## src/rtl/dlfloat_operand_sequencer_if.sv

```systemverilog
// Handshake bundle between the word source, the operand sequencer and the DLFloat16 MAC.
// The sequencer connects through the slave modport; the surrounding logic drives the master side.
interface dlfloat_operand_sequencer_if;
   logic [15:0] in_data;
   logic        in_valid;
   logic        in_ready;
   logic [15:0] mac_a;
   logic [15:0] mac_b;
   logic        mac_valid;
   logic        mac_ready;
   logic        mac_clear;
   logic        mac_last;
   logic        busy;
   logic        err_nan;

   modport master (
      output in_data, in_valid, mac_ready,
      input  in_ready, mac_a, mac_b, mac_valid, mac_clear, mac_last, busy, err_nan
   );

   modport slave (
      input  in_data, in_valid, mac_ready,
      output in_ready, mac_a, mac_b, mac_valid, mac_clear, mac_last, busy, err_nan
   );
endinterface

```

## src/rtl/dlfloat_operand_sequencer.sv

```systemverilog
// Turns a header-prefixed word stream into tagged DLFloat16 operand pairs for a MAC via a small FIFO.
// Optional: define DLF_SEQ_NAN_DETECT_EN to build the sticky 16'hFFFF operand detector (err_nan).
module dlfloat_operand_sequencer #(
   parameter int FIFO_DEPTH = 4,
   parameter int LEN_W      = 8
) (
   input logic                          clk,
   input logic                          rst_n,
   dlfloat_operand_sequencer_if.slave   bus
);
   localparam int AW = $clog2(FIFO_DEPTH);
   localparam int CW = AW + 1;

   localparam logic [1:0] ST_IDLE  = 2'd0;
   localparam logic [1:0] ST_GET_A = 2'd1;
   localparam logic [1:0] ST_GET_B = 2'd2;
   localparam logic [1:0] ST_DRAIN = 2'd3;

   logic [1:0]       state_r;
   logic [LEN_W-1:0] rem_r;
   logic [15:0]      a_hold_r;
   logic             pend_clr_r;
   logic [33:0]      mem_r [FIFO_DEPTH];
   logic [AW-1:0]    wr_ptr_r;
   logic [AW-1:0]    rd_ptr_r;
   logic [CW-1:0]    count_r;
   logic             err_nan_r;

   logic             in_ready_s;
   logic             accept_s;
   logic             push_s;
   logic             pop_s;
   logic             full_s;
   logic             mac_valid_s;
   logic [33:0]      head_s;
   logic [LEN_W-1:0] hdr_len_s;
   logic             last_pair_s;

   assign full_s      = (count_r == CW'(FIFO_DEPTH));
   assign mac_valid_s = (count_r != {CW{1'b0}});
   assign head_s      = mem_r[rd_ptr_r];
   assign hdr_len_s   = bus.in_data[LEN_W-1:0];
   assign last_pair_s = (rem_r == LEN_W'(1));

   // Acceptance window per state; GET_B additionally waits for FIFO room.
   always_comb begin
      in_ready_s = 1'b0;
      case (state_r)
         ST_IDLE:  in_ready_s = 1'b1;
         ST_GET_A: in_ready_s = 1'b1;
         ST_GET_B: in_ready_s = !full_s;
         default:  in_ready_s = 1'b0;
      endcase
   end

   // rst_n gates ready so nothing looks acceptable while reset is held.
   assign bus.in_ready = rst_n & in_ready_s;
   assign accept_s     = bus.in_valid & bus.in_ready;
   assign push_s       = accept_s & (state_r == ST_GET_B);
   assign pop_s        = mac_valid_s & bus.mac_ready;

   // Empty FIFO forces the MAC operands and tags to zero.
   assign bus.mac_valid = mac_valid_s;
   assign bus.mac_clear = mac_valid_s & head_s[33];
   assign bus.mac_last  = mac_valid_s & head_s[32];
   assign bus.mac_a     = mac_valid_s ? head_s[31:16] : 16'h0000;
   assign bus.mac_b     = mac_valid_s ? head_s[15:0]  : 16'h0000;
   assign bus.busy      = (state_r != ST_IDLE);
   assign bus.err_nan   = err_nan_r;

   // Job sequencing: header, then alternating A/B operands, then wait for the last pair to leave.
   always_ff @(posedge clk or negedge rst_n) begin
      if (!rst_n) begin
         state_r    <= ST_IDLE;
         rem_r      <= {LEN_W{1'b0}};
         a_hold_r   <= 16'h0000;
         pend_clr_r <= 1'b0;
      end else begin
         case (state_r)
            ST_IDLE: begin
               if (accept_s) begin
                  rem_r <= hdr_len_s;
                  if (hdr_len_s != {LEN_W{1'b0}}) begin
                     state_r    <= ST_GET_A;
                     pend_clr_r <= bus.in_data[15];
                  end
               end
            end
            ST_GET_A: begin
               if (accept_s) begin
                  a_hold_r <= bus.in_data;
                  state_r  <= ST_GET_B;
               end
            end
            ST_GET_B: begin
               if (push_s) begin
                  rem_r      <= rem_r - LEN_W'(1);
                  pend_clr_r <= 1'b0;
                  state_r    <= last_pair_s ? ST_DRAIN : ST_GET_A;
               end
            end
            ST_DRAIN: begin
               if (pop_s && head_s[32] && (count_r == CW'(1))) begin
                  state_r <= ST_IDLE;
               end
            end
            default: state_r <= ST_IDLE;
         endcase
      end
   end

   // Pair FIFO; entry layout is {clear, last, a, b}.
   always_ff @(posedge clk or negedge rst_n) begin
      if (!rst_n) begin
         for (int i = 0; i < FIFO_DEPTH; i++) begin
            mem_r[i] <= 34'd0;
         end
         wr_ptr_r <= {AW{1'b0}};
         rd_ptr_r <= {AW{1'b0}};
         count_r  <= {CW{1'b0}};
      end else begin
         if (push_s) begin
            mem_r[wr_ptr_r] <= {pend_clr_r, last_pair_s, a_hold_r, bus.in_data};
            wr_ptr_r        <= wr_ptr_r + AW'(1);
         end
         if (pop_s) begin
            rd_ptr_r <= rd_ptr_r + AW'(1);
         end
         case ({push_s, pop_s})
            2'b10:   count_r <= count_r + CW'(1);
            2'b01:   count_r <= count_r - CW'(1);
            default: count_r <= count_r;
         endcase
      end
   end

`ifdef DLF_SEQ_NAN_DETECT_EN
   // Sticky all-ones operand flag, cleared by the next header.
   always_ff @(posedge clk or negedge rst_n) begin
      if (!rst_n) begin
         err_nan_r <= 1'b0;
      end else if (accept_s && (state_r == ST_IDLE)) begin
         err_nan_r <= 1'b0;
      end else if (accept_s && (bus.in_data == 16'hFFFF)) begin
         err_nan_r <= 1'b1;
      end
   end
`else
   assign err_nan_r = 1'b0;
`endif

endmodule

```

## src/flat_wrapper.sv

```systemverilog
// flat-port wrapper written by rule: the top's interface ports become plain ports
module dlfloat_operand_sequencer_flat 
#(
   parameter int FIFO_DEPTH = 4,
   parameter int LEN_W      = 8
)
  (clk, rst_n, bus_in_data, bus_in_valid, bus_mac_ready, bus_in_ready, bus_mac_a, bus_mac_b, bus_mac_valid, bus_mac_clear, bus_mac_last, bus_busy, bus_err_nan);
  dlfloat_operand_sequencer_if bus_i ();
  input logic clk;
  input logic rst_n;
  input wire logic [$bits(bus_i.in_data)-1:0] bus_in_data;
  input wire logic [$bits(bus_i.in_valid)-1:0] bus_in_valid;
  input wire logic [$bits(bus_i.mac_ready)-1:0] bus_mac_ready;
  output wire logic [$bits(bus_i.in_ready)-1:0] bus_in_ready;
  output wire logic [$bits(bus_i.mac_a)-1:0] bus_mac_a;
  output wire logic [$bits(bus_i.mac_b)-1:0] bus_mac_b;
  output wire logic [$bits(bus_i.mac_valid)-1:0] bus_mac_valid;
  output wire logic [$bits(bus_i.mac_clear)-1:0] bus_mac_clear;
  output wire logic [$bits(bus_i.mac_last)-1:0] bus_mac_last;
  output wire logic [$bits(bus_i.busy)-1:0] bus_busy;
  output wire logic [$bits(bus_i.err_nan)-1:0] bus_err_nan;
  assign bus_i.in_data = bus_in_data;
  assign bus_i.in_valid = bus_in_valid;
  assign bus_i.mac_ready = bus_mac_ready;
  assign bus_in_ready = bus_i.in_ready;
  assign bus_mac_a = bus_i.mac_a;
  assign bus_mac_b = bus_i.mac_b;
  assign bus_mac_valid = bus_i.mac_valid;
  assign bus_mac_clear = bus_i.mac_clear;
  assign bus_mac_last = bus_i.mac_last;
  assign bus_busy = bus_i.busy;
  assign bus_err_nan = bus_i.err_nan;
  dlfloat_operand_sequencer #(.FIFO_DEPTH(FIFO_DEPTH), .LEN_W(LEN_W)) u_core (.clk(clk), .rst_n(rst_n), .bus(bus_i));
endmodule
```

## config.mk

```make
export PLATFORM = asap7
export DESIGN_NAME = dlfloat_operand_sequencer_flat
export DESIGN_NICKNAME = d
export VERILOG_FILES = /design/src/rtl/dlfloat_operand_sequencer_if.sv /design/src/rtl/dlfloat_operand_sequencer.sv /design/src/flat_wrapper.sv
export SDC_FILE = /design/constraint.sdc
export NUM_CORES = 1
export LEC_CHECK = 0
export BUFFER_PORTS_ARGS = -buffer_cell BUFx2_ASAP7_75t_R
export CAP_MARGIN = 40
export CORE_MARGIN = 0.5
export CORE_UTILIZATION = 57
export CORNER = BC
export CTS_BUF_LIST = BUFx4_ASAP7_75t_R BUFx8_ASAP7_75t_R
export DETAILED_ROUTE_END_ITERATION = 10
export GPL_ROUTABILITY_DRIVEN = 0
export PLACE_DENSITY = 0.83
export SYNTH_ARGS = -nofsm -noshare
export SYNTH_HDL_FRONTEND = slang
export SYNTH_SLANG_ARGS = --single-unit
```

## constraint.sdc

```tcl
# times in ps, capacitances in fF
create_clock -name clk -period 190 [get_ports clk]
set_input_delay 19 -clock clk [delete_from_list [all_inputs] [get_ports clk]]
set_output_delay 19 -clock clk [all_outputs]
set_load 0.5 [all_outputs]
```

==> summary.txt, run 1 <==
Status
  – Status: finished, violations left
  – Failing checks: negative setup slack

Clocking
  – Clock Path Buffers: 2
  – CTS Sinks: 170
  – CTS root buf: BUFx4
  – Clock transition at path regs: 15 ps
  – Clock H-tree levels: 4
  – CTS buffer count: 17
  – CTS tree: built
  – Clock latency on the worst-skew pair: 60 ps

Drt
  – DR pass1 iterations: 4
  – Detailed Route WL: 2.74 mm
  – Final ANT Viol Nets: 0
  – Via count: 9407
  – Routed wire length per instance: 2.08 microns
  – Drc violations: 0
  – Via-to-Cell Ratio: 7.17
  – Iter 0 DRT Violations: 269

Final layout
  – Final core utilization: 70.4%
  – Share of cells above drive strength 1: 36.9%
  – Post-layout nets: 1211
  – Fin cells: 1312
  – N_diodes: 0
  – Area Overhead vs Synth: 20.7%
  – Design area: 157 sq um

Synth
  – Mean Syn Cell Area: 0.146 sq um
  – Sequential-to-total area share from yosys stat: 49.6%
  – Synthesized area: 130 sq um
  – Primary FF master, synth: DFFASRHQNx1
  – Unique masters post-synth: 35
  – Flops & latches, synth: 170
  – YS warnings: 1
  – Syn Inst Count: 893
  – FFs w/ async S/R, synth: 100%

Hold path
  – HP Class: in2reg
  – Hold Path Depth: 4
  – Hold EP: u_core.mem_r[83]
  – Hold_sp: bus_in_data[15]

Critical path
  – R2r worst-path depth: 8
  – WS Path Type: reg2out
  – CP Cell Sequence: BUFx6f, BUFx4, OA211x2, OA21x2, BUFx2
  – Arr. time, crit path: 219 ps
  – Reg-to-reg critical path endpoint: u_core.mem_r[81]
  – R2R Path Start: u_core.state_r[1]
  – WP buf/inv: 3
  – Slowest stage cell, crit path: DFFASRHQNx1
  – Delay of the slowest critical-path stage: 50 ps
  – CP Data Required Time: 171 ps
  – Startpoint types: register
  – Crit path max-delay family: buffers and inverters
  – Worst reg-to-reg setup slack: -13 ps
  – Worst-path maximum fanout: 10
  – Crit end category: output pin
  – Crit path depth: 5

Placement
  – # port buffers: 56
  – Estimated wirelength of the detail-placed design: 1.73 mm
  – Placed cell count: 1222
  – Setup WS pre-CTS: 5.21 ps
  – Dpl cell area: 146 sq um

Global route
  – First-pass GRT wire length: 4.26 mm
  – Largest net degree at the start of global routing: 92
  – Overall Global Routing Usage: 12.8%
  – Vias in the first global route: 8437
  – Grt ovf: 0

Pwr
  – Lkg Pwr: 0.0839 uW
  – Worst vdd ir: 0.0148 V
  – Power per cell area: 45100 nW/um^2

Floorplanning
  – Starting Density: 58.3%
  – Core area: 223 sq um
  – DIE AREA: 259 sq um
  – Io pins: 58
  – Die Ht: 16.1 microns
  – Site row count: 55
  – Die W: 16.1 microns

Timing
  – Final Hold Violating Endpoints: 0
  – Final setup viols: 66
  – Slew Viols, Final: 0
  – Minimum clock period: 238 ps
  – Final setup margin: -47.7 ps
  – Slew HR: 41.9%
  – Worst-Margin Slew: 186 ps
  – Clock Skew: 5.61 ps
  – RSZ-0062 raised after global routing: yes
  – FMAX: 4.21 GHz
  – Period utilisation layout: 125%

Flow run
  – Max_cap viols: 0
layer usage:
layer	wire, microns	GRT usage [%]
M3	1440	26.8
M6	0	0
M2	854	31.2
M7	0	0
M4	408	2.35
M5	33	2.45
worst register-to-register path, stage delays in order (launching register included):
cell	delay, ps
DFFASRHQNx1	43
BUFx3	18
INVx4	9
AND2x4	18
AND5x2	40
BUFx3	19
BUFx6f	12
AND2x2	16
AO21x1	11
final cells by class:
cell class | instances | area [sq um]
repair buffers | 173 | 16.8
well taps | 110 | 3.21
flip-flops and latches | 170 | 64.4
clock buffers | 20 | 3.35
inverters | 88 | 3.94
clock inverters | 10 | 1.05
multi-input cells | 570 | 56.6
tie cells | 171 | 7.48
fillers | 1027 | 66.0
kinds of logic (layout without fill, tap and decap cells):
family | count (synthesis) | count (layout) | synth area share [%]
flops | 170 | 170 | 49.6
buf+inv | 151 | 291 | 7.04
other cells | 2 | 171 | 0.0673
simple gates | 274 | 274 | 19.4
compound gates | 291 | 291 | 23.3
xor+xnor | 5 | 5 | 0.617
flip-flops by register name (all words and copies together) (netlist names):
name,cells
u_core.mem_r,136
u_core.a_hold_r,16
u_core.rem_r,8
u_core.count_r,3
u_core.rd_ptr_r,2
u_core.state_r,2
u_core.wr_ptr_r,2
u_core.pend_clr_r,1
cell usage after synthesis, types with 10 or more instances:
| master | instances | share of area (%) |
|---|---|---|
| OA211x2 | 71 | 6.4 |
| AOI21x1 | 36 | 3.2 |
| DFFASRHQNx1 | 170 | 50 |
| INVx1 | 86 | 2.9 |
| AO21x1 | 94 | 6.3 |
| NOR2x1 | 56 | 3.8 |
| NAND2x1 | 109 | 7.3 |
| AND3x1 | 10 | 0.67 |
| AND2x2 | 71 | 4.8 |
| BUFx2 | 41 | 2.3 |
| OA21x2 | 74 | 5.8 |
| BUFx3 | 15 | 1.0 |
repair_timing:
item / 4_1_cts / 5_1_grt
hold buffers: 39 / 1
resized for setup: 34 / 18
endpoints found under the hold margin: 251 / 7
setup buffers: 5 / 7
pin swaps: 7 / 12
endpoints found under the setup margin: 37 / 59
gates cloned: 2 / 6
stage by stage:
step / total power [uW] / hold slack (ps) / TNS (ps)
2_1_floorplan: 5120 / 2.10 / 0
3_3_place_gp: 5790 / 39.4 / 0
3_5_place_dp: 5830 / 39.9 / 0
4_1_cts: 6990 / 0.380 / -1480
5_1_grt: 7290 / -0.0900 / -2048
6_report: 7080 / 1.59 / -1733
worst max path at each step:
stage / startpoint / end / slack (ps)
detailed placement: u_core.state_r[1] / u_core.rem_r[0] / 5
CTS: u_core.rd_ptr_r[0] / bus_mac_b[11] / -45
floorplan: u_core.state_r[1] / u_core.mem_r[109] / 0.2
global route: u_core.rd_ptr_r[0] / bus_mac_b[11] / -53
global placement: u_core.state_r[1] / u_core.rem_r[0] / 7
finish: u_core.rd_ptr_r[0] / bus_mac_b[11] / -48
placed cells by master, fill, tap and decap left out, drive strengths merged:
master / synthesis / final
AO32: 5 / 5
AND4: 4 / 4
NAND3: 1 / 1
OR4: 5 / 5
AND2: 74 / 74
INV: 88 / 97
BUF: 63 / 193
OAI22: 1 / 1
TIEHI: 1 / 170
OR3: 5 / 5
AND3: 10 / 10
AOI21: 36 / 36
TIELO: 1 / 1
XNOR2: 5 / 5
AOI22: 2 / 2
AO221: 2 / 2
AO21: 95 / 95
OA21: 74 / 74
OA211: 71 / 71
NOR2: 56 / 56
NAND2: 109 / 109
OR5: 1 / 1
DFFASRHQN: 170 / 170
CKINVDC: 0 / 1
AND5: 6 / 6
OR2: 3 / 3
OAI21: 5 / 5
where the power goes:
part / internal (uW) / switching (uW)
Combinational: 1940 / 1470
Sequential: 2190 / 488
Clock: 486 / 506
(Power assumes the default switching activity.)
==> run 2: changes to the inputs <==
--- a/config.mk
+++ b/config.mk
@@ -5,6 +5,7 @@
 export SDC_FILE = /design/constraint.sdc
 export NUM_CORES = 1
 export LEC_CHECK = 0
+export ABC_AREA = 1
 export BUFFER_PORTS_ARGS = -buffer_cell BUFx2_ASAP7_75t_R
 export CAP_MARGIN = 40
 export CORE_MARGIN = 0.5
==> run 2 against run 1 <==
  * The run still ends with negative setup slack unresolved
  * Maximum frequency increased by 0.28%
  * Synthesized cell count is 0.45% lower
  * Register-to-register slack got worse by 20 ps
  * Clock power rose by 0.6%
  * Synthesized area grew 2.2%
  * Die area is 2.1% higher
  * Critical path depth increased by 1
==> summary.txt, run 2 <==
Status
  – Status: finished, violations left
  – Failing checks: negative setup slack

Final layout
  – Register area: 64.4 sq um (unchanged)
  – Most frequent cells in the layout: AO21x1, DFFASRHQNx1, TIEHIx1, OAI21x1, BUFx3
  – Largest Register: u_core.mem_r
  – Max reg flops: 136 (unchanged)
  – Largest regs: u_core.mem_r (136), u_core.a_hold_r (16), u_core.rem_r (8)
  – N_diodes: 0 (unchanged)
  – Footprint of the multi-input gates: 60.8 sq um (+7.5%)
  – Fillers: 963 (-6.2%)
  – Final core utilization: 74.4% (+4.0 points)
  – Share of cells above drive strength 1: 28.2% (-8.7 points)
  – Most common cell after layout, fill and taps aside: AO21x1
  – Area Overhead vs Synth: 28.8%
  – Post-layout nets: 1257 (+3.8%)

Drt
  – Final ANT Viol Nets: 0 (unchanged)
  – Routed wire length per instance: 2.71 microns (+30%)
  – WL M3: 1.96 mm (+36%)
  – Via count: 10900 (+16%)
  – Drc violations: 0 (unchanged)
  – M2 WL: 988 microns (+16%)
  – M4 Wirelength: 667 microns (+63%)
  – DR pass1 iterations: 4 (unchanged)
  – Via-to-Cell Ratio: 8.03 (+12%)
  – DR top layer: M5
  – Iter 0 DRT Violations: 297 (+10%)
  – Detailed Route WL: 3.69 mm (+35%)

Timing
  – Minimum clock period: 237 ps (-0.669 ps)
  – Slew Viols, Final: 0 (unchanged)
  – Post-Route Setup TNS: -5310 ps (-3576 ps)
  – Worst-Margin Slew: 196 ps (+9.64 ps)
  – Final Hold Violating Endpoints: 0 (unchanged)
  – Period utilisation layout: 125% (-0.35 points)
  – RSZ-0062 raised after global routing: yes
  – Clock Skew: 4.47 ps (-1.13 ps)
  – FMAX: 4.22 GHz (+0.28%)
  – Final setup viols: 202 (+210%)
  – Slew HR: 38.9% (-3.0 points)
  – Final setup margin: -47.1 ps (+0.669 ps)

Hold path
  – HP Class: in2reg
  – Hold_sp: bus_in_data[2]
  – Hold EP: u_core.a_hold_r[2]
  – Hold Path Depth: 4 (unchanged)

Synth
  – Synthesized area: 133 sq um (+2.2%)
  – Flops & latches, synth: 170 (unchanged)
  – Top-area cell type share of the netlist area: 48.5% (-1.1 points)
  – Most frequent cell after synthesis: AO21x1
  – Synth area leader: DFFASRHQNx1
  – Primary FF master, synth: DFFASRHQNx1
  – Top cells by area, synth: DFFASRHQNx1, AO21x1, OAI21x1, AOI21x1, BUFx2
  – Unique masters post-synth: 30 (-14%)
  – Simple-Gate Fraction of Synth Area: 6.56% (-13 points)
  – Adder-Cell Fraction of Synth Area: 0% (unchanged)
  – Xor/xnor share of the synthesized area: 0.362% (-0.25 points)
  – Post-synthesis compound-gate area fraction: 37.5% (+14 points)
  – Largest family of logic cells by synthesized area: compound AO/OA/AOI/OAI gates
  – Sequential-to-total area share from yosys stat: 48.5% (-1.1 points)
  – Post-synth top cells: AO21x1, DFFASRHQNx1, OAI21x1
  – FFs w/ async S/R, synth: 100% (unchanged)
  – Mean Syn Cell Area: 0.150 sq um (+2.7%)
  – YS warnings: 1 (unchanged)
  – Syn Inst Count: 889 (-0.45%)

Critical path
  – Worst reg-to-reg setup slack: -33 ps (-20 ps)
  – Arr. time, crit path: 218 ps (about the same)
  – R2r worst-path depth: 9 (+1)
  – Worst-path maximum fanout: 8 (-2)
  – Crit end category: output pin
  – R2R Path Start: u_core.state_r[1]
  – Startpoint types: register
  – Reg-to-reg critical path endpoint: u_core.mem_r[48]
  – Crit path from: u_core.rd_ptr_r[1]
  – CP Data Required Time: 171 ps (about the same)
  – WS Path Type: reg2out

Clocking
  – Clock Path Buffers: 2 (unchanged)
  – CTS root buf: BUFx4
  – CTS Sinks: 170 (unchanged)
  – Clock transition at path regs: 15 ps (about the same)
  – Clock latency on the worst-skew pair: 61 ps (about the same)
  – Clock H-tree levels: 4 (unchanged)
  – CTS tree: built
  – CTS buffer count: 17 (unchanged)

Floorplanning
  – Starting Density: 57.7% (-0.59 points)
  – Die Ht: 16.3 microns (+1.0%)
  – Io pins: 58 (unchanged)
  – Site row count: 56 (+1.8%)
  – Die W: 16.3 microns (+1.0%)
  – Core area: 230 sq um (+3.3%)
  – DIE AREA: 265 sq um (+2.1%)

Global route
  – Vias in the first global route: 9413 (+12%)
  – Largest net degree at the start of global routing: 99 (+7.6%)
  – Overall Global Routing Usage: 16.2% (+3.5 points)
  – Grt ovf: 0 (unchanged)
  – First-pass GRT wire length: 5.29 mm (+24%)

Placement
  – Estimated wirelength of the detail-placed design: 1.99 mm (+15%)
  – # port buffers: 56 (unchanged)
  – Setup WS pre-CTS: -8.21 ps (-13.4 ps)

Flow run
  – Max_cap viols: 0 (unchanged)

Pwr
  – Power per cell area: 51200 nW/um^2 (+13%)
  – Worst vdd ir: 0.0167 V (+13%)
  – Lkg Pwr: 0.0939 uW (+12%)
==> run 2: cell families (layout without fill, tap and decap cells) <==
family	Yosys count	after routing
compound gates	497	497
xor+xnor	3	3
buf+inv	127	318
flops	170	170
other cells	2	171
simple gates	90	91
==> run 2: worst max path at each step <==
stage                             to  slack (ps)
global placement    u_core.mem_r[74]          -5
global route            bus_mac_b[1]         -55
CTS                    bus_mac_clear         -43
finish                  bus_mac_b[1]         -47
detailed placement  u_core.mem_r[48]          -8
floorplan            u_core.mem_r[2]         -24
==> run 2: layout make-up <==
type | count | share of cell area [%]
repair buffers | 249 | 16.9
flip-flops and latches | 170 | 37.6
clock inverters | 14 | 0.800
tie cells | 171 | 4.37
multi-input cells | 591 | 35.5
clock buffers | 18 | 1.80
inverters | 37 | 1.04
well taps | 112 | 1.91
==> run 2: critical path, cell delays in order, from the launching register on <==
cell         delay [ps]
DFFASRHQNx1          51
BUFx6f               23
BUFx16f              18
AO21x1               16
AO21x1               18
AOI21x1              13
BUFx3                16
==> run 2: through the flow <==
stage,std cells,hold slack (ps),power (uW),area [sq um]
after floorplan,1058,2.10,6150,141
after global placement,1216,38.7,6930,149
after detailed placement,1217,38.5,6990,150
after CTS,1343,0.188,8490,168
after global routing,1362,3.57,8960,171
final,1362,6.64,8760,171
==> run 2: timing repair <==
item,4_1_cts,5_1_grt
cloned,26,5
setup buffers,22,17
pin swaps,45,28
hold endpoints to repair,101,4
resized for setup,161,46
setup endpoints to repair,200,203
hold buffers,47,4
==> run 2: per-layer routing <==
layer | global-route usage (%) | vias to the layer above
M1 | - | 3596
M2 | 37.2 | 5981
M3 | 35.0 | 1253
M4 | 4.05 | 109
M5 | 2.96 | 0
M6 | 0 | 0
M7 | 0 | -
==> run 2: power breakdown <==
| group | total, uW | internal [uW] | switching [uW] |
|---|---|---|---|
| Sequential | 2970 | 2390 | 586 |
| Combinational | 4790 | 2450 | 2340 |
| Clock | 997 | 460 | 537 |
